**config.mk**
```make
export PLATFORM = ihp-sg13g2
export DESIGN_NAME = sci_initiator
export DESIGN_NICKNAME = d
export VERILOG_FILES = /design/src/rtl/sci_initiator.sv
export SDC_FILE = /design/constraint.sdc
export NUM_CORES = 1
export LEC_CHECK = 0
export BUFFER_PORTS_ARGS = -buffer_cell sg13g2_buf_2
export CORE_UTILIZATION = 55
export CTS_CLUSTER_DIAMETER = 150
export DETAILED_ROUTE_END_ITERATION = 16
export PLACE_DENSITY = 0.87
export SLEW_MARGIN = 20
export SYNTH_ARGS = -nofsm -noshare
export SYNTH_HDL_FRONTEND = slang
export SYNTH_SLANG_ARGS = --single-unit
```
**constraint.sdc**
```tcl
create_clock -name clk -period 1.5 [get_ports clk]
set_clock_uncertainty 0.1 [all_clocks]
set_input_delay 0.225 -clock clk [delete_from_list [all_inputs] [get_ports clk]]
set_output_delay 0.225 -clock clk [all_outputs]
set_load 0.1 [all_outputs]
```
**src/rtl/sci_initiator.sv**
```systemverilog
// SCI initiator: serialises host register reads/writes onto a per-responder
// chip-selected request line and collects ACK-strobed serial read data.
module sci_initiator #(
  parameter int NUM_PERIPHERALS = 1,
  parameter int ADDR_WIDTH      = 4,
  parameter int DATA_WIDTH      = 8,
  parameter int TIMEOUT_CYCLES  = 64,
  localparam int SEL_WIDTH      = (NUM_PERIPHERALS > 1) ? $clog2(NUM_PERIPHERALS) : 1
) (
  input  logic                       clk,
  input  logic                       rst_n,
  input  logic                       host_req,
  input  logic                       host_wnr,
  input  logic [SEL_WIDTH-1:0]       host_sel,
  input  logic [ADDR_WIDTH-1:0]      host_addr,
  input  logic [DATA_WIDTH-1:0]      host_wdata,
  output logic                       host_ready,
  output logic                       host_done,
  output logic                       host_error,
  output logic [DATA_WIDTH-1:0]      host_rdata,
  output logic [NUM_PERIPHERALS-1:0] sci_csn,
  output logic                       sci_req,
  input  logic                       sci_resp,
  input  logic                       sci_ack
);

  localparam int SHIFT_WIDTH = ADDR_WIDTH + DATA_WIDTH;
  localparam int BIT_CNT_W   = $clog2(SHIFT_WIDTH + 1);
  localparam int TMO_W       = $clog2(TIMEOUT_CYCLES + 1);
  localparam int IN_CNT_W    = $clog2(DATA_WIDTH + 1);

  typedef enum logic [2:0] {IDLE, SHIFT_OUT, WAIT_ACK, SHIFT_IN, DONE} state_t;

  state_t                      state;
  logic                        wnr_q;
  logic                        bad_sel_q;
  logic [SHIFT_WIDTH-1:0]      out_sr;
  logic [BIT_CNT_W-1:0]        bit_cnt;
  logic [TMO_W-1:0]            tmo_cnt;
  logic [DATA_WIDTH-1:0]       rd_sr;
  logic [IN_CNT_W-1:0]         in_cnt;

  logic                        sel_valid;
  logic [NUM_PERIPHERALS-1:0]  csn_sel;
  logic [BIT_CNT_W-1:0]        last_bit;
  logic [TMO_W-1:0]            tmo_next;
  logic                        tmo_hit;
  logic                        last_in;
  logic [DATA_WIDTH-1:0]       rd_next;

  always_comb begin
    sel_valid = (int'(host_sel) < NUM_PERIPHERALS);
    csn_sel   = '1;
    for (int i = 0; i < NUM_PERIPHERALS; i++) begin
      if (sel_valid && host_sel == SEL_WIDTH'(i)) csn_sel[i] = 1'b0;
    end
    last_bit = wnr_q ? BIT_CNT_W'(SHIFT_WIDTH) : BIT_CNT_W'(ADDR_WIDTH);
    tmo_next = tmo_cnt + TMO_W'(1);
    tmo_hit  = (tmo_next == TMO_W'(TIMEOUT_CYCLES));
    last_in  = (in_cnt == IN_CNT_W'(DATA_WIDTH - 1));
    rd_next  = DATA_WIDTH'({rd_sr, sci_resp});
  end

  always_ff @(posedge clk or negedge rst_n) begin
    if (!rst_n) begin
      state      <= IDLE;
      wnr_q      <= 1'b0;
      bad_sel_q  <= 1'b0;
      out_sr     <= '0;
      bit_cnt    <= '0;
      tmo_cnt    <= '0;
      rd_sr      <= '0;
      in_cnt     <= '0;
      sci_csn    <= '1;
      sci_req    <= 1'b0;
      host_ready <= 1'b1;
      host_done  <= 1'b0;
      host_error <= 1'b0;
      host_rdata <= '0;
    end else begin
      host_done <= 1'b0;
      case (state)
        IDLE: begin
          if (host_req) begin
            wnr_q      <= host_wnr;
            bad_sel_q  <= !sel_valid;
            out_sr     <= {host_addr, host_wdata};
            bit_cnt    <= '0;
            rd_sr      <= '0;
            in_cnt     <= '0;
            host_rdata <= '0;
            host_ready <= 1'b0;
            sci_csn    <= csn_sel;
            sci_req    <= host_wnr & sel_valid;
            state      <= SHIFT_OUT;
          end
        end
        // A bad select spends this one cycle with no CSN asserted, then reports
        SHIFT_OUT: begin
          if (bad_sel_q) begin
            state      <= DONE;
            host_done  <= 1'b1;
            host_error <= 1'b1;
            host_rdata <= '0;
            sci_csn    <= '1;
            sci_req    <= 1'b0;
          end else if (bit_cnt == last_bit) begin
            sci_req <= 1'b0;
            tmo_cnt <= '0;
            state   <= wnr_q ? WAIT_ACK : SHIFT_IN;
          end else begin
            sci_req <= out_sr[SHIFT_WIDTH-1];
            out_sr  <= out_sr << 1;
            bit_cnt <= bit_cnt + BIT_CNT_W'(1);
          end
        end
        WAIT_ACK: begin
          if (sci_ack) begin
            tmo_cnt    <= '0;
            state      <= DONE;
            host_done  <= 1'b1;
            host_error <= 1'b0;
            host_rdata <= rd_sr;
            sci_csn    <= '1;
          end else if (tmo_hit) begin
            rd_sr      <= '0;
            state      <= DONE;
            host_done  <= 1'b1;
            host_error <= 1'b1;
            host_rdata <= '0;
            sci_csn    <= '1;
          end else begin
            tmo_cnt <= tmo_next;
          end
        end
        SHIFT_IN: begin
          if (sci_ack) begin
            tmo_cnt <= '0;
            rd_sr   <= rd_next;
            in_cnt  <= in_cnt + IN_CNT_W'(1);
            if (last_in) begin
              state      <= DONE;
              host_done  <= 1'b1;
              host_error <= 1'b0;
              host_rdata <= rd_next;
              sci_csn    <= '1;
            end
          end else if (tmo_hit) begin
            rd_sr      <= '0;
            state      <= DONE;
            host_done  <= 1'b1;
            host_error <= 1'b1;
            host_rdata <= '0;
            sci_csn    <= '1;
          end else begin
            tmo_cnt <= tmo_next;
          end
        end
        DONE: begin
          host_ready <= 1'b1;
          state      <= IDLE;
        end
        default: state <= IDLE;
      endcase
    end
  end

endmodule
```
**ihp-sg13g2_excerpts/config.mk**
```make
# From ihp-sg13g2/config.mk (excerpt)
# The design's config.mk overrides what is set with ?=.
export DONT_USE_CELLS += \
sg13g2_lgcp_1 \
sg13g2_sighold \
sg13g2_slgcp_1 \
sg13g2_dfrbp_2
export MIN_ROUTING_LAYER    ?= Metal2
export MAX_ROUTING_LAYER    ?= Metal5
```
**ihp-sg13g2_excerpts/tech.lef**
```lef
# From ihp-sg13g2/lef/sg13g2_tech.lef (excerpt)
LAYER Metal1
  TYPE ROUTING ;
  DIRECTION HORIZONTAL ;
  PITCH 0.42 ;
  WIDTH 0.16 ;
END Metal1
LAYER Metal2
  TYPE ROUTING ;
  DIRECTION VERTICAL ;
  PITCH 0.48 ;
  WIDTH 0.20 ;
END Metal2
LAYER Metal3
  TYPE ROUTING ;
  DIRECTION HORIZONTAL ;
  PITCH 0.42 ;
  WIDTH 0.20 ;
END Metal3
LAYER Metal4
  TYPE ROUTING ;
  DIRECTION VERTICAL ;
  PITCH 0.48 ;
  WIDTH 0.20 ;
END Metal4
LAYER Metal5
  TYPE ROUTING ;
  DIRECTION HORIZONTAL ;
  PITCH 0.42 ;
  WIDTH 0.20 ;
END Metal5
# From ihp-sg13g2/lef/sg13g2_stdcell.lef (excerpt)
SITE CoreSite
  CLASS CORE ;
  SIZE 0.48 BY 3.78 ;
END CoreSite
```
**ihp-sg13g2_excerpts/setRC.tcl**
```tcl
# From ihp-sg13g2/setRC.tcl (excerpt)
# Resistance in kohm and capacitance in pF, per um of wire. Final timing uses extracted values instead.
set_layer_rc -layer Metal2 -resistance 2.53519E-03 -capacitance 1.69121E-04
set_layer_rc -layer Metal3 -resistance 1.54329E-03 -capacitance 1.82832E-04
set_layer_rc -layer Metal4 -resistance 6.31424E-04 -capacitance 1.66454E-04
set_layer_rc -layer Metal5 -resistance 6.84051E-04 -capacitance 8.57431E-05
set_wire_rc -signal -resistance 2.07259E-03 -capacitance 1.73072E-04
set_wire_rc -clock -resistance 2.48603E-03 -capacitance 1.44812E-04
```
**ihp-sg13g2_excerpts/cells.lib**
```liberty
/* Parts of the Liberty data used for synthesis and timing (excerpt, values as in the source). It
   holds, for a selection of cell families, the type with the most instances after synthesis of run
   1. It also covers part of the worst setup path after synthesis of run 1. Delay tables are given
   for some arcs of that path, cut to the rows and columns near its slews and loads. Where several
   tables fit an arc's edges, the slowest sets its delay; tables that set no delay on this path are
   left out. Further tables are examples, with their first few index points only. Other cells,
   attributes and tables are omitted. */
/* ihp-sg13g2/lib/sg13g2_stdcell_typ_1p20V_25C.lib */
library (sg13g2_stdcell_typ_1p20V_25C) {
  delay_model : table_lookup;
  capacitive_load_unit (1,pf);
  leakage_power_unit : "1pW";
  time_unit : "1ns";
  voltage_unit : "1V";
  nom_temperature : 25;
  nom_voltage : 1.2;
  operating_conditions (sg13g2_stdcell_typ_1p20V_25C) {
    process : 1;
    temperature : 25;
    voltage : 1.2;
  }
  lu_table_template (TIMING_DELAY_7x7ds1) {
    variable_1 : input_net_transition;
    variable_2 : total_output_net_capacitance;
  }
  power_lut_template (passive_POWER_7x1ds1) {
    variable_1 : input_transition_time;
  }
  cell (sg13g2_a21oi_1) {
    area : 9.072;
    cell_leakage_power : 114.477;
    pin (Y) {
      direction : "output";
      function : "!((A1*A2)+B1)";
    }
    pin (A1) {
      direction : "input";
      capacitance : 0.00301392;
      rise_capacitance : 0.00298592;
      fall_capacitance : 0.00304192;
    }
    pin (A2) {
      direction : "input";
      capacitance : 0.00304949;
      rise_capacitance : 0.00309582;
      fall_capacitance : 0.00300316;
    }
    pin (B1) {
      direction : "input";
      capacitance : 0.00287829;
      rise_capacitance : 0.0029488;
      fall_capacitance : 0.00280779;
    }
  }
  cell (sg13g2_a21oi_2) {
    area : 14.5152;
    pin (Y) {
      direction : "output";
      function : "!((A1*A2)+B1)";
      timing () {
        related_pin : "A1";
        timing_sense : negative_unate;
        timing_type : combinational;
        cell_fall (TIMING_DELAY_7x7ds1) {
          index_1 ("0.0186, 0.0966");
          index_2 ("0.001, 0.0468");
          values ( \
            "0.0360945, 0.133629", \
            "0.0637239, 0.17566" \
          );
        }
      }
    }
    pin (A1) {
      direction : "input";
      capacitance : 0.00581304;
      rise_capacitance : 0.00575811;
      fall_capacitance : 0.00586796;
    }
    pin (A2) {
      direction : "input";
      capacitance : 0.00608028;
      rise_capacitance : 0.00617136;
      fall_capacitance : 0.0059892;
    }
    pin (B1) {
      direction : "input";
      capacitance : 0.00564011;
      rise_capacitance : 0.00578165;
      fall_capacitance : 0.00549856;
    }
  }
  cell (sg13g2_buf_4) {
    area : 14.5152;
    pin (X) {
      direction : "output";
      function : "A";
      timing () {
        related_pin : "A";
        timing_sense : positive_unate;
        timing_type : combinational;
        cell_fall (TIMING_DELAY_7x7ds1) {
          index_1 ("0.0186, 0.0966, 0.174");
          index_2 ("0.001, 0.0936, 0.156");
          values ( \
            "0.0624446, 0.126646, 0.162059", \
            "0.0998451, 0.165055, 0.200625", \
            "0.124525, 0.191821, 0.227359" \
          );
        }
      }
    }
    pin (A) {
      direction : "input";
      capacitance : 0.00370215;
      rise_capacitance : 0.0038592;
      fall_capacitance : 0.00354511;
    }
  }
  cell (sg13g2_dfrbpq_1) {
    area : 48.9888;
    cell_leakage_power : 510.516;
    pin (Q) {
      direction : "output";
      function : "IQ";
    }
    pin (CLK) {
      direction : "input";
      capacitance : 0.00276968;
      rise_capacitance : 0.00296935;
      fall_capacitance : 0.00253673;
      internal_power () {
        rise_power (passive_POWER_7x1ds1) {
          index_1 ("0.0186, 0.0966");
          values ( \
            "0.0110468, 0.0106605" \
          );
        }
      }
    }
    pin (D) {
      direction : "input";
      capacitance : 0.00141962;
      rise_capacitance : 0.00140953;
      fall_capacitance : 0.00142972;
    }
    pin (RESET_B) {
      direction : "input";
      capacitance : 0.00508666;
      rise_capacitance : 0.00509659;
      fall_capacitance : 0.00507838;
    }
    ff (IQ,IQN) {
      clear : "RESET_B'";
      clocked_on : "CLK";
      next_state : "D";
    }
  }
  cell (sg13g2_mux2_1) {
    area : 18.144;
    cell_leakage_power : 246.339;
    pin (X) {
      direction : "output";
      function : "(!S*A0)+(S*A1)";
      timing () {
        related_pin : "S";
        timing_sense : negative_unate;
        timing_type : combinational;
        when : "(A0 * !A1)";
        cell_rise (TIMING_DELAY_7x7ds1) {
          index_1 ("0.0186, 0.0966, 0.174");
          index_2 ("0.001, 0.0234");
          values ( \
            "0.115562, 0.184804", \
            "0.148863, 0.218209", \
            "0.169573, 0.238893" \
          );
        }
      }
    }
    pin (A0) {
      direction : "input";
      capacitance : 0.00278055;
      rise_capacitance : 0.00282301;
      fall_capacitance : 0.00273808;
    }
    pin (A1) {
      direction : "input";
      capacitance : 0.00288461;
      rise_capacitance : 0.0029269;
      fall_capacitance : 0.00284232;
    }
    pin (S) {
      direction : "input";
      capacitance : 0.00505031;
      rise_capacitance : 0.00509659;
      fall_capacitance : 0.00500403;
    }
  }
  cell (sg13g2_nand2_1) {
    area : 7.2576;
    cell_leakage_power : 81.2456;
    pin (Y) {
      direction : "output";
      function : "!(A*B)";
    }
    pin (A) {
      direction : "input";
      capacitance : 0.00288593;
      rise_capacitance : 0.00292764;
      fall_capacitance : 0.00284422;
    }
    pin (B) {
      direction : "input";
      capacitance : 0.00297812;
      rise_capacitance : 0.00309603;
      fall_capacitance : 0.0028602;
    }
  }
  cell (sg13g2_nor2_2) {
    area : 10.8864;
    pin (Y) {
      direction : "output";
      function : "!(A+B)";
      timing () {
        related_pin : "A";
        timing_sense : negative_unate;
        timing_type : combinational;
        cell_rise (TIMING_DELAY_7x7ds1) {
          index_1 ("0.0186, 0.0966, 0.174");
          index_2 ("0.001, 0.0234, 0.039");
          values ( \
            "0.0393946, 0.106203, 0.15156", \
            "0.0627281, 0.136898, 0.183051", \
            "0.0745904, 0.16073, 0.209575" \
          );
        }
      }
    }
    pin (A) {
      direction : "input";
      capacitance : 0.00580332;
      rise_capacitance : 0.0057576;
      fall_capacitance : 0.00584904;
    }
    pin (B) {
      direction : "input";
      capacitance : 0.00560432;
      rise_capacitance : 0.00575112;
      fall_capacitance : 0.00545751;
    }
  }
  cell (sg13g2_o21ai_1) {
    area : 9.072;
    cell_leakage_power : 126.64;
    pin (Y) {
      direction : "output";
      function : "!((A1+A2)*B1)";
    }
    pin (A1) {
      direction : "input";
      capacitance : 0.00337155;
      rise_capacitance : 0.00346418;
      fall_capacitance : 0.00327892;
    }
    pin (A2) {
      direction : "input";
      capacitance : 0.0033406;
      rise_capacitance : 0.00352754;
      fall_capacitance : 0.00315366;
    }
    pin (B1) {
      direction : "input";
      capacitance : 0.00320963;
      rise_capacitance : 0.00329962;
      fall_capacitance : 0.00311964;
    }
  }
}
```
## Word level (Yosys, flattened, before mapping)

Index checks and enable logic that the tools add are counted.

- Add/subtract/negate cells: 3
- Magnitude comparators: 1
- Equality and inequality tests: 17
- Muxes and demuxes: 61
- Bitwise gates (word level): 2
- Reductions and logical operators: 21

Operator list:

| operator | count |
|---|---|
| $mux 8 | 9 |
| $mux 12 | 3 |
| $pmux 8 s4 | 1 |
| $mux 7 | 4 |
| $pmux 12 s2 | 1 |
| $pmux 8 s3 | 1 |
| $mux 1 | 21 |
| $mux 3 | 7 |
| $mux 4 | 5 |
| $pmux 4 s2 | 2 |
| $ne 2x2->1 const B | 7 |
| $pmux 7 s2 | 1 |
| $pmux 3 s4 | 1 |
| $reduce_and 3->1 | 4 |
| $reduce_and 4->1 | 3 |
| $ne 3x3->1 const B | 3 |
| $add 4x1->4 const B | 2 |
| $reduce_bool 2->1 | 4 |
| $add 7x1->7 const B | 1 |
| $eq 7x7->1 const B | 1 |
| $eq 3x2->1 const B | 2 |
| $pmux 1 s3 | 2 |
| $reduce_and 2->1 | 3 |
| $reduce_bool 3->1 | 2 |
| other kinds (14) | 15 |

- Register bits: 53
- Bits of input ports: 19

## Logic depth before layout (Yosys ltp)

Gate-level depths: netlist of run 1.

- Depth in word-level cells: 5
- Mapped depth: 9
- Gate-level depth less buffers: 5

## Worst setup path after synthesis of run 1

OpenSTA, ideal clock, no wires.

- Kind: reg-to-reg
- Start: reg state[2]
- End: reg out_sr[10]
- Data arrival time: 1.077 ns
- Setup slack: 0.206 ns
- Cell stages (with the launch flop): 10
- Path through: dfrbpq_1 -> buf_16 -> nor2_2 -> and2_1 -> buf_8 -> a21oi_2 -> a21o_1 -> buf_4 -> buf_16 -> mux2_1

- Word-level cells in the longest chain between the ends: 3
- Elaborated cells between the ends (all ways): 8
- Classes of those cells: 4 x eq/ne; 1 x mux; 3 x reduce/logical

Ends and longest elaborated chain:

| element | RTL line | RTL |
|---|---|---|
| start: declaration | 34 | `state_t state;` |
| start signal: assignment | 110 | `state <= wnr_q ? WAIT_ACK : SHIFT_IN;` |
| $eq 3x1->1 or $logic_not 3->1 (tied branches) | 82 | `case (state)` |
| $ne 2x2->1 (no source line) or $reduce_bool 2->1 (tied branches) | -- |  |
| $reduce_and 4->1 (no source line) | -- |  |
| end signal: assignment | 87 | `out_sr <= {host_addr, host_wdata};` |
| end signal: assignment | 113 | `out_sr <= out_sr << 1;` |
| end: declaration | 37 | `logic [SHIFT_WIDTH-1:0] out_sr;` |

Several ways; a longest one is shown, not always the timed one.
A chain may end at the register's enable or synchronous reset.

## Final worst setup path of run 1

- Start: reg in_cnt[1]
- End: reg host_rdata[4]

- Word-level cells in the longest chain between the ends: 3

Ends and longest elaborated chain:

| element | RTL line | RTL |
|---|---|---|
| start: declaration | 41 | `logic [IN_CNT_W-1:0] in_cnt;` |
| start signal: assignment | 140 | `in_cnt <= in_cnt + IN_CNT_W'(1);` |
| $eq 4x3->1 | 60 | `last_in = (in_cnt == IN_CNT_W'(DATA_WIDTH - 1));` |
| $ne 3x3->1 (no source line) | -- |  |
| $reduce_and 4->1 (no source line) | -- |  |
| end signal: assignment | 123 | `host_rdata <= rd_sr;` |
| end signal: assignment | 145 | `host_rdata <= rd_next;` |
| end: declaration | 20 | `output logic [DATA_WIDTH-1:0] host_rdata,` |

Every way passes these cells.

## Cells and area after synthesis of run 1, for the excerpt's cell types

Cells by type:

| library cell | count | area of all instances (sq um) |
|---|---|---|
| dfrbpq_1 | 53 | 2596.4 |
| o21ai_1 | 29 | 263.1 |
| mux2_1 | 25 | 453.6 |
| nand2_1 | 25 | 181.4 |
| a21oi_1 | 23 | 208.7 |
| a21oi_2 | 1 | 14.5 |
| buf_4 | 1 | 14.5 |
| nor2_2 | 1 | 10.9 |
| other types (27) | 129 | 1299.0 |
| total | 287 | 5042.1 |

## Slew, load and delay along the worst setup path after synthesis of run 1

OpenSTA, ideal clock, no wires.

- Kind: reg-to-reg
- Clock arrival at the launching flip-flop: 0.0000 ns

Arcs:

| library cell | timing arc | edge in and out | input transition (ns) | fanout | output load (pF) | cell delay (ns) |
|---|---|---|---|---|---|---|
| dfrbpq_1 | CLK to Q | rise to fall | 0.0000 | 1 | 0.0168 | 0.1839 |
| buf_16 | A to X | fall to fall | 0.0597 | 10 | 0.0370 | 0.0891 |
| nor2_2 | A to Y | fall to rise | 0.0242 | 8 | 0.0259 | 0.1158 |
| and2_1 | B to X | rise to rise | 0.1238 | 1 | 0.0087 | 0.1333 |
| buf_8 | A to X | rise to rise | 0.0504 | 6 | 0.0208 | 0.0791 |
| a21oi_2 | A1 to Y | rise to fall | 0.0254 | 4 | 0.0116 | 0.0613 |
| a21o_1 | B1 to X | fall to fall | 0.0832 | 1 | 0.0036 | 0.1244 |
| buf_4 | A to X | fall to fall | 0.0300 | 4 | 0.0318 | 0.0893 |
| buf_16 | A to X | fall to fall | 0.0391 | 10 | 0.0456 | 0.0808 |
| mux2_1 | S to X | fall to rise | 0.0251 | 1 | 0.0014 | 0.1196 |

- Data arrival time: 1.0766 ns
- Required time: 1.2822 ns
- Setup slack: 0.2056 ns

==> results of run 1 <==
-- sequential cells by signal, indices dropped and copies added (netlist names) --
name	count
bad_sel_q	1
bit_cnt	4
host_done	1
host_error	1
host_rdata	8
host_ready	1
in_cnt	4
out_sr	12
rd_sr	8
sci_csn	1
sci_req	1
state	3
tmo_cnt	7
wnr_q	1
-- per-layer routing --
metal	vias to the layer above	part of all wire	GRT usage	wire length, um
Metal1	1144	-	-	-
Metal2	970	0.53	0.1710	4213
Metal3	61	0.44	0.09949	3455
Metal4	0	0.033	0	260
Metal5	-	0	0	0
-- final timing paths --
kind | startpoint | end
max reg2reg | in_cnt[1] | host_rdata[4]
min reg2reg | sci_req | sci_req
max in group asynchronous | rst_n | host_rdata[4]
min | sci_resp | rd_sr[0]
max | in_cnt[1] | host_rdata[4]
min in group asynchronous | rst_n | out_sr[10]
-- worst register-to-register path: cells and delay by family (launching register included) --
kind / cells / stage delay [ps]
buf+inv: 1 / 120
flops: 1 / 250
compound gates: 1 / 130
simple gates: 4 / 690
-- power groups by stage --
stage / combinational [mW] / sequential [mW] / clock, mW
after floorplan: 1.44 / 2.75 / 0
after global placement: 1.62 / 2.68 / 0
after detailed placement: 1.67 / 2.70 / 0
after CTS: 1.67 / 2.68 / 0.529
after global routing: 1.83 / 2.71 / 0.573
final: 1.69 / 2.67 / 0.508
-- cell type report --
class,instances,share of cell area
clock inverters,3,0.002991
repair buffers,58,0.09040
clock buffers,9,0.02393
multi-input cells,199,0.3862
flip-flops and latches,53,0.4756
inverters,21,0.02094
-- cells in the final DEF, fill, tap and decap left out, types with 12 or more instances in the layout --
cell type / synthesis / layout
o21ai_1: 29 / 29
inv_1: 21 / 24
nand2_1: 25 / 25
nand2b_1: 17 / 17
a21oi_1: 23 / 23
a21o_1: 14 / 14
buf_1: 6 / 21
nand3_1: 14 / 14
dfrbpq_1: 53 / 53
mux2_1: 25 / 25
buf_2: 3 / 36
nor2_1: 12 / 12
-- repair_timing --
| action | 4_1_cts | 5_1_grt |
|---|---|---|
| setup buffers | 0 | 0 |
| setup endpoints to repair | 0 | 18 |
| gates resized for setup | 0 | 2 |
| endpoints found under the hold margin | 0 | 0 |
-- kinds of logic (layout without fill, tap and decap cells) --
kind of cell           count (synthesis)  in the layout  share of synthesized area
AO/OA/AOI/OAI                         74             74                     0.1489
XOR/XNOR                               2              2                   0.005758
buffers and inverters                 35             91                    0.06693
flip-flops                            53             53                     0.5149
multiplexers                          25             25                    0.08996
AND/OR/NAND/NOR                       98             98                     0.1734
==> summary.md, run 1 <==
| Metric | Value |
|---|---|
| Share of layout cells above drive strength 1 | `0.1516` |
| Drt total wl | `between 7000 and 8000 um` |
| Buffers on Ports | `31` |
| Max Cap Viol | `0` |
| Chip Height | `130.7 um` |
| Seq/Total Area, Yosys | `0.5149` |
| Via-to-Cell Ratio | `about 6.3` |
| Non-filler cells, final | `between 300 and 400` |
| Setup violators final | `0` |
| GPL Wtd Cong | `roughly 0.5` |
| Critical path class | `flip-flop to flip-flop` |
| Sink Count | `53` |
| Longest Clk Path Bufs | `2` |
| Clk Latency, worst-skew pair | `~230 ps` |
| ANT nets after route | `0` |
| Comb power frac | `0.346` |
| TritonCTS clock tree | `built` |
| Slew at the pin closest to its max-slew limit | `275.7 ps` |
| Largest net degree at the start of global routing | `9` |
| Ys flop type | `dfrbpq_1` |
| CTS Buf Count | `9` |
| Pre-CTS setup slack | `104.0 ps` |
| Die X | `roughly 130 um` |
| Synth Instances | `287` |
| Post-synth top cells | `dfrbpq_1 (53), o21ai_1 (29), mux2_1 (25), nand2_1 (25), a21oi_1 (23)` |
| Ant diodes | `0` |
| Fin crit share | `0.9400` |
| Leakage | `228.0 nW` |
| Detail Placement HPWL | `between 6000 and 7000 um` |
| DR pass1 iterations | `4` |
| Crit path cell chain | `nand3_1 > or2_1 > and2_1 > or4_1 > buf_2 > a21o_1` |
| Crit path depth | `6` |
| YS warnings | `1` |
| Minimum clock period | `1410 ps` |
| Tot GR Track Use | `0.06535` |
| Yosys reg bits | `53` |
| Power Dens Cells | `approximately 900 nW/um2` |
| First-pass GRT wire length | `13,040 um` |
| Count of pins over their slew limit | `0` |
| Cell family with most CP delay | `simple AND/OR/NAND/NOR gates` |
| Initial antenna violation count | `0` |
| CP Launch Type | `flip-flop` |
| Worst endpoint required time | `between 1500 and 2000 ps` |
| Starting DRC count in detailed routing | `167` |
| Setup_tns | `0 ps` |
| Crit path max fanout | `8` |
| Io pins | `32` |
| Net Sw Frac | `0.2888` |
| Wire length per cell | `between 20 and 25 um` |
| FF/Latch Area | `between 2000 and 3000 um2` |
| Number of global-route vias before repair | `between 2,000 and 2,500` |
| Largest cells by area after synthesis | `dfrbpq_1 (51%), mux2_1 (9.0%), o21ai_1 (5.2%)` |
| Largest area contributor in the netlist | `dfrbpq_1` |
| Post-layout util | `0.6332` |
| Internal | `between 3 and 4 mW` |
| Worst IR Drop VDD | `between 9 and 10 mV` |
| Max-fanout violation count | `0` |
| FF-to-FF path depth | `6` |
| FMAX | `709.2 MHz` |
| Outcome | `complete, no violations` |
| Critical path's largest stage delay | `250 ps` |
| DRC viols | `0` |
| Area of the multi-input gates | `between 2000 and 2500 um2` |
| Worst rel slew slack | `0.8901` |
| CP max-delay cell | `dfrbpq_1` |
| Area Growth Syn to Fin | `8.276%` |
| Core area | `between 8000 and 9000 um2` |
| Crit path DAT | `1420 ps` |
| Syn avg cell area | `17.57 um2` |
| Post-route setup slack | `90.02 ps` |
| Number of buffers and inverters on the critical path | `1` |
| Unique masters post-synth | `35` |
| Worst-path clk slew | `about 50 ps` |
| NetSw | `~1.4 mW` |
| Initial core utilization | `0.5848` |
| Reg power frac | `0.549` |
| Worst hold slack | `around 64 ps` |
| Fill count | `approximately 420` |
| R2r setup slk | `~90 ps` |
| Final #Nets | `between 300 and 400` |
| Grt ovf | `0` |
| Fin area | `~5500 um2` |
| Syn_nets | `between 300 and 400` |
| Root Driver | `buf_4` |
| Worst min-delay path category | `input pin to flip-flop` |
| Hold Violations, Final | `0` |
| Total power | `slightly below 5 mW` |
| Num rows | `24` |
| CTS Hold Bufs | `0` |
| Die area | `around 17,000 um2` |
| Clk pwr share | `0.104` |
| Tapcell Cnt | `0` |
| Placed Cells incl. Taps | `roughly 330` |
| H-tree depth | `3` |
| Synth top area share | `0.5149` |
| Hold Crit Depth | `3` |
| Critical Path End Type | `flip-flop` |
| RSZ-0062 raised after global routing | `false` |
| Cell Area, Synth | `about 5000 um2` |
| Count leader, synth | `dfrbpq_1` |
| Via Count | `around 2,200` |
| Area after DPL | `5309 um2` |
(Power assumes the default switching activity.)
==> inputs of run 2 (changes only) <==
PLACE_DENSITY = 0.81   (was 0.87)
clock period = 1.79 ns   (was 1.5 ns; I/O delays follow)
==> summary.md, run 2 (synthesized netlist as in run 1, its figures left out) <==
| Metric | Value |
|---|---|
| Worst endpoint required time | `1810 ps` |
| Num rows | `24` |
| Setup violators final | `0` |
| Grt ovf | `0` |
| Slew at the pin closest to its max-slew limit | `around 280 ps` |
| Crit path depth | `7` |
| Leakage | `between 200 and 250 nW` |
| Area of the multi-input gates | `around 2100 um2` |
| Die X | `~130 um` |
| Core area | `between 8000 and 9000 um2` |
| Share of layout cells above drive strength 1 | `0.1378` |
| Crit path max fanout | `8` |
| FF-to-FF path depth | `7` |
| CTS Hold Bufs | `0` |
| Number of buffers and inverters on the critical path | `2` |
| Chip Height | `about 130 um` |
| Area Growth Syn to Fin | `7.701%` |
| Tapcell Cnt | `0` |
| Hold Crit Depth | `3` |
| H-tree depth | `3` |
| Buffers on Ports | `31` |
| Clk Latency, worst-skew pair | `240 ps` |
| Die area | `approximately 17,000 um2` |
| Critical path's largest stage delay | `about 240 ps` |
| Initial antenna violation count | `0` |
| Worst rel slew slack | `0.8901` |
| Ant diodes | `0` |
| Most frequent cells in the layout | `dfrbpq_1 (53), buf_2 (32), o21ai_1 (29)` |
| Wire length per cell | `~23 um` |
| Crit path DAT | `1560 ps` |
| Net Sw Frac | `0.2896` |
| CP Launch Type | `flip-flop` |
| Outcome | `complete, no violations` |
| Critical path class | `flip-flop to flip-flop` |
| CTS Buf Count | `9` |
| CP max-delay cell | `dfrbpq_1` |
| DRC viols | `0` |
| RSZ-0062 raised after global routing | `false` |
| First-pass GRT wire length | `13,000 um` |
| Detail Placement HPWL | `6062 um` |
| FF/Latch Area | `roughly 2600 um2` |
| Critical Path End Type | `flip-flop` |
| NetSw | `1.175 mW` |
| Metal3 Use GR | `0.1001` |
| Most Used Layer, Global Route | `Metal2` |
| Max FFs per register | `12` |
| Sink Count | `53` |
| Power Dens Cells | `about 750 nW/um2` |
| Count of pins over their slew limit | `0` |
| Most flops, register | `out_sr` |
| Reg power frac | `0.549` |
| Tot GR Track Use | `0.06576` |
| Total power | `4.056 mW` |
| Metal2 Usage GRT | `0.1718` |
| Fill count | `approximately 430` |
| Worst-path clk slew | `roughly 60 ps` |
| Io pins | `32` |
| DR pass1 iterations | `4` |
| Largest registers | `out_sr x12, host_rdata x8, rd_sr x8` |
| Post-CTS Setup Bufs | `0` |
| Initial core utilization | `0.5848` |
| Metal4 usage | `0.0002728` |
| Post-cts resize count | `0` |
| Worst hold slack | `97.00 ps` |
| Comb power frac | `0.344` |
| FMAX | `around 650 MHz` |
| Longest Clk Path Bufs | `2` |
| Clk pwr share | `0.107` |
| Max-fanout violation count | `0` |
| TritonCTS clock tree | `built` |
| Worst IR Drop VDD | `8.591 mV` |
| Commonest non-fill, non-tap cell in the layout | `dfrbpq_1` |
| Via-to-Cell Ratio | `6.182` |
| Final #Nets | `between 300 and 400` |
| GPL Wtd Cong | `roughly 0.5` |
| Internal | `2.881 mW` |
| Max Cap Viol | `0` |
| Minimum clock period | `around 1500 ps` |
| Hold Violations, Final | `0` |
| Cell mode on critical path | `buf_1` |
| Drt total wl | `7807 um` |
| Worst min-delay path category | `input pin to flip-flop` |
| Number of global-route vias before repair | `2,197` |
| Setup_tns | `0 ps` |
| Via Count | `2,108` |
| Largest net degree at the start of global routing | `9` |
| Root Driver | `buf_4` |
| Crit path cell chain | `buf_1 > nand2b_1 > nor2_1 > nor2b_1 > or4_1 > buf_1 > a21o_1` |
| Cell family with most CP delay | `simple AND/OR/NAND/NOR gates` |
| Fin crit share | `0.8596` |
| Starting DRC count in detailed routing | `between 100 and 150` |
| ANT nets after route | `0` |
==> run 2: changes by cell type in the layout (fill, tap and decap cells not counted), sizes merged <==
cell  previous run  this run
buf             67        65
==> run 2: layer usage <==
layer | vias to the layer above | wire [um]
Metal5 | - | 0
Metal4 | 0 | 242
Metal3 | 52 | 3492
Metal2 | 921 | 4072
Metal1 | 1135 | -
==> run 2: stage by stage <==
| step | cell area (um2) | util | worst slack, ps | cells |
|---|---|---|---|---|
| after floorplan | 5042 | - | 495.6 | 287 |
| after global placement | 5284 | 0.6128 | 337.0 | 329 |
| after detailed placement | 5284 | 0.6128 | 296.4 | 329 |
| after CTS | 5431 | 0.6298 | 262.4 | 341 |
| after global routing | 5431 | 0.6298 | 82.56 | 341 |
| final | 5431 | 0.6298 | 251.3 | 341 |
==> run 2: power groups by stage <==
stage                     Sequential [mW]  Combinational (mW)  Clock [mW]
after floorplan                      2.30                1.21           0
after global placement               2.24                1.35           0
after detailed placement             2.25                1.38           0
after CTS                            2.23                1.39       0.448
after global routing                 2.25                1.53       0.491
final                                2.22                1.40       0.436
==> run 2: worst min-delay path, stage by stage <==
cell and delay (ps):
buf_2 60, nand2_1 30, o21ai_1 40
==> run 2: cell type report <==
| class | count | share of cell area |
|---|---|---|
| timing repair buffer | 56 | 0.08553 |
| clock buffer | 9 | 0.02406 |
| sequential | 53 | 0.4781 |
| inverter | 21 | 0.02105 |
| multi-input combinational | 199 | 0.3882 |
| clock inverter | 3 | 0.003007 |
==> run 2: path summary, 6_finish.rpt <==
check                                start         end  slack, ps
worst min-delay path              sci_resp    rd_sr[0]        100
worst max-delay path              state[1]     sci_csn        250
min in group asynchronous            rst_n    state[2]        330
worst min register to register  tmo_cnt[2]  tmo_cnt[2]        190
max in group asynchronous            rst_n  tmo_cnt[1]        950
worst max register to register    state[1]     sci_csn        250
==> inputs of run 3 (changes only) <==
CELL_PAD_IN_SITES_DETAIL_PLACEMENT = 0   (was default)
CELL_PAD_IN_SITES_GLOBAL_PLACEMENT = 1   (was default)
CORE_UTILIZATION = 51   (was 55)
PLACE_DENSITY = 0.91   (was 0.81)
==> summary.md, run 3 (synthesized netlist as in run 1, its figures left out) <==
| Metric | Value |
|---|---|
| DRC viols | `0` |
| Die area | `approximately 18,000 um2` |
| Critical path class | `flip-flop to flip-flop` |
| Die X | `around 130 um` |
| Number of global-route vias before repair | `2,225` |
| Wire length per cell | `about 23 um` |
| ANT nets after route | `0` |
| Post-cts resize count | `0` |
| Fin crit share | `0.8570` |
| Sink Count | `53` |
| Share of layout cells above drive strength 1 | `0.1404` |
| H-tree depth | `3` |
| CTS Buf Count | `9` |
| Io pins | `32` |
| Crit path DAT | `roughly 1600 ps` |
| CTS Hold Bufs | `0` |
| Largest net degree at the start of global routing | `9` |
| Core area | `9344 um2` |
| CP Launch Type | `flip-flop` |
| Max-fanout violation count | `0` |
| Most frequent cells in the layout | `dfrbpq_1 (53), buf_2 (33), o21ai_1 (29)` |
| Root Driver | `buf_4` |
| Initial core utilization | `0.5396` |
| Hold Violations, Final | `0` |
| Setup_tns | `0 ps` |
| Minimum clock period | `1534 ps` |
| Most flops, register | `out_sr` |
| Via-to-Cell Ratio | `between 6 and 7` |
| GPL Wtd Cong | `about 0.50` |
| Crit path max fanout | `8` |
| Via Count | `between 2,000 and 2,500` |
| First-pass GRT wire length | `about 13,000 um` |
| Ant diodes | `0` |
| Drt total wl | `between 7000 and 8000 um` |
| Worst rel slew slack | `0.8842` |
| Max Cap Viol | `0` |
| Max FFs per register | `12` |
| Clk Latency, worst-skew pair | `around 230 ps` |
| Slew at the pin closest to its max-slew limit | `slightly below 300 ps` |
| Commonest non-fill, non-tap cell in the layout | `dfrbpq_1` |
| Setup violators final | `0` |
| Detail Placement HPWL | `between 6000 and 7000 um` |
| Worst IR Drop VDD | `5.297 mV` |
| Post-route setup slack | `around 260 ps` |
| Longest Clk Path Bufs | `2` |
| RSZ-0062 raised after global routing | `false` |
| Placed Cells incl. Taps | `330` |
| Worst-path clk slew | `roughly 50 ps` |
| Critical Path End Type | `flip-flop` |
| Post-CTS Setup Bufs | `0` |
| Largest registers | `out_sr x12, host_rdata x8, rd_sr x8` |
| Non-filler cells, final | `342` |
| Starting DRC count in detailed routing | `a little over 80` |
| DR pass1 iterations | `4` |
| Worst min-delay path category | `input pin to flip-flop` |
| Pre-CTS setup slack | `293.0 ps` |
| Final #Nets | `360` |
| Leakage | `around 270 nW` |
| Outcome | `complete, no violations` |
| TritonCTS clock tree | `built` |
| Fill count | `515` |
| Grt ovf | `0` |
| FMAX | `approximately 650 MHz` |
| Area Growth Syn to Fin | `7.881%` |
| Worst endpoint required time | `~1800 ps` |
| Buffers on Ports | `31` |
| Tot GR Track Use | `0.06205` |
| Chip Height | `134.4 um` |
| Tapcell Cnt | `0` |
| Num rows | `25` |
| FF/Latch Area | `roughly 2600 um2` |
| Area of the multi-input gates | `2108 um2` |
| Count of pins over their slew limit | `0` |
| Initial antenna violation count | `0` |
| Power Dens Cells | `between 700 and 800 nW/um2` |
[run 3: cell count changes in the layout (fill, tap and decap cells not counted)]
cell / change
buf_2: +1
[run 3: power breakdown]
| part | switching [mW] | internal [mW] |
|---|---|---|
| Clock | 0.244 | 0.190 |
| Combinational | 0.767 | 0.618 |
| Sequential | 0.150 | 2.07 |
[run 3: cell type report]
cell class / instances / area share
Multi-Input combinational cell: 199 / 0.3876
Inverter: 21 / 0.02101
Timing Repair Buffer: 57 / 0.08706
Sequential cell: 53 / 0.4773
Clock buffer: 9 / 0.02402
Clock inverter: 3 / 0.003002
[run 3: path summary, 6_finish.rpt]
kind,end,cells after the start,slack (ps),from
max,host_rdata[6],7,260,state[1]
min,rd_sr[0],3,100,sci_resp
max reg2reg,host_rdata[6],7,260,state[1]
min reg2reg,tmo_cnt[6],2,180,tmo_cnt[6]
max in group asynchronous,rd_sr[4],3,890,rst_n
min in group asynchronous,out_sr[1],1,160,rst_n
[run 3: metal layers]
layer | vias to the layer above | wire [um] | global-route usage
Metal1 | 1133 | - | -
Metal2 | 934 | 3882 | 0.1411
Metal3 | 12 | 3827 | 0.1101
Metal4 | 0 | 50 | 0
Metal5 | - | 0 | 0
[run 3: through the flow]
stage / utilization / hold WS (ps) / power [mW] / cell area, um2
final: 0.5821 / 97.39 / 4.041 / 5440
after CTS: 0.5821 / 88.12 / 4.053 / 5440
after floorplan: - / 156.7 / 3.509 / 5042
after global routing: 0.5821 / 80.42 / 4.249 / 5440
after global placement: 0.5664 / 173.3 / 3.607 / 5293
after detailed placement: 0.5664 / 174.9 / 3.624 / 5293
[run 3: critical path: stages, from the launching register on]
cell and delay, ps:
dfrbpq_1 190, buf_1 160, nand2b_1 100, nor2_1 170, nor2b_1 240, or4_1 150
buf_1 160, a21o_1 140
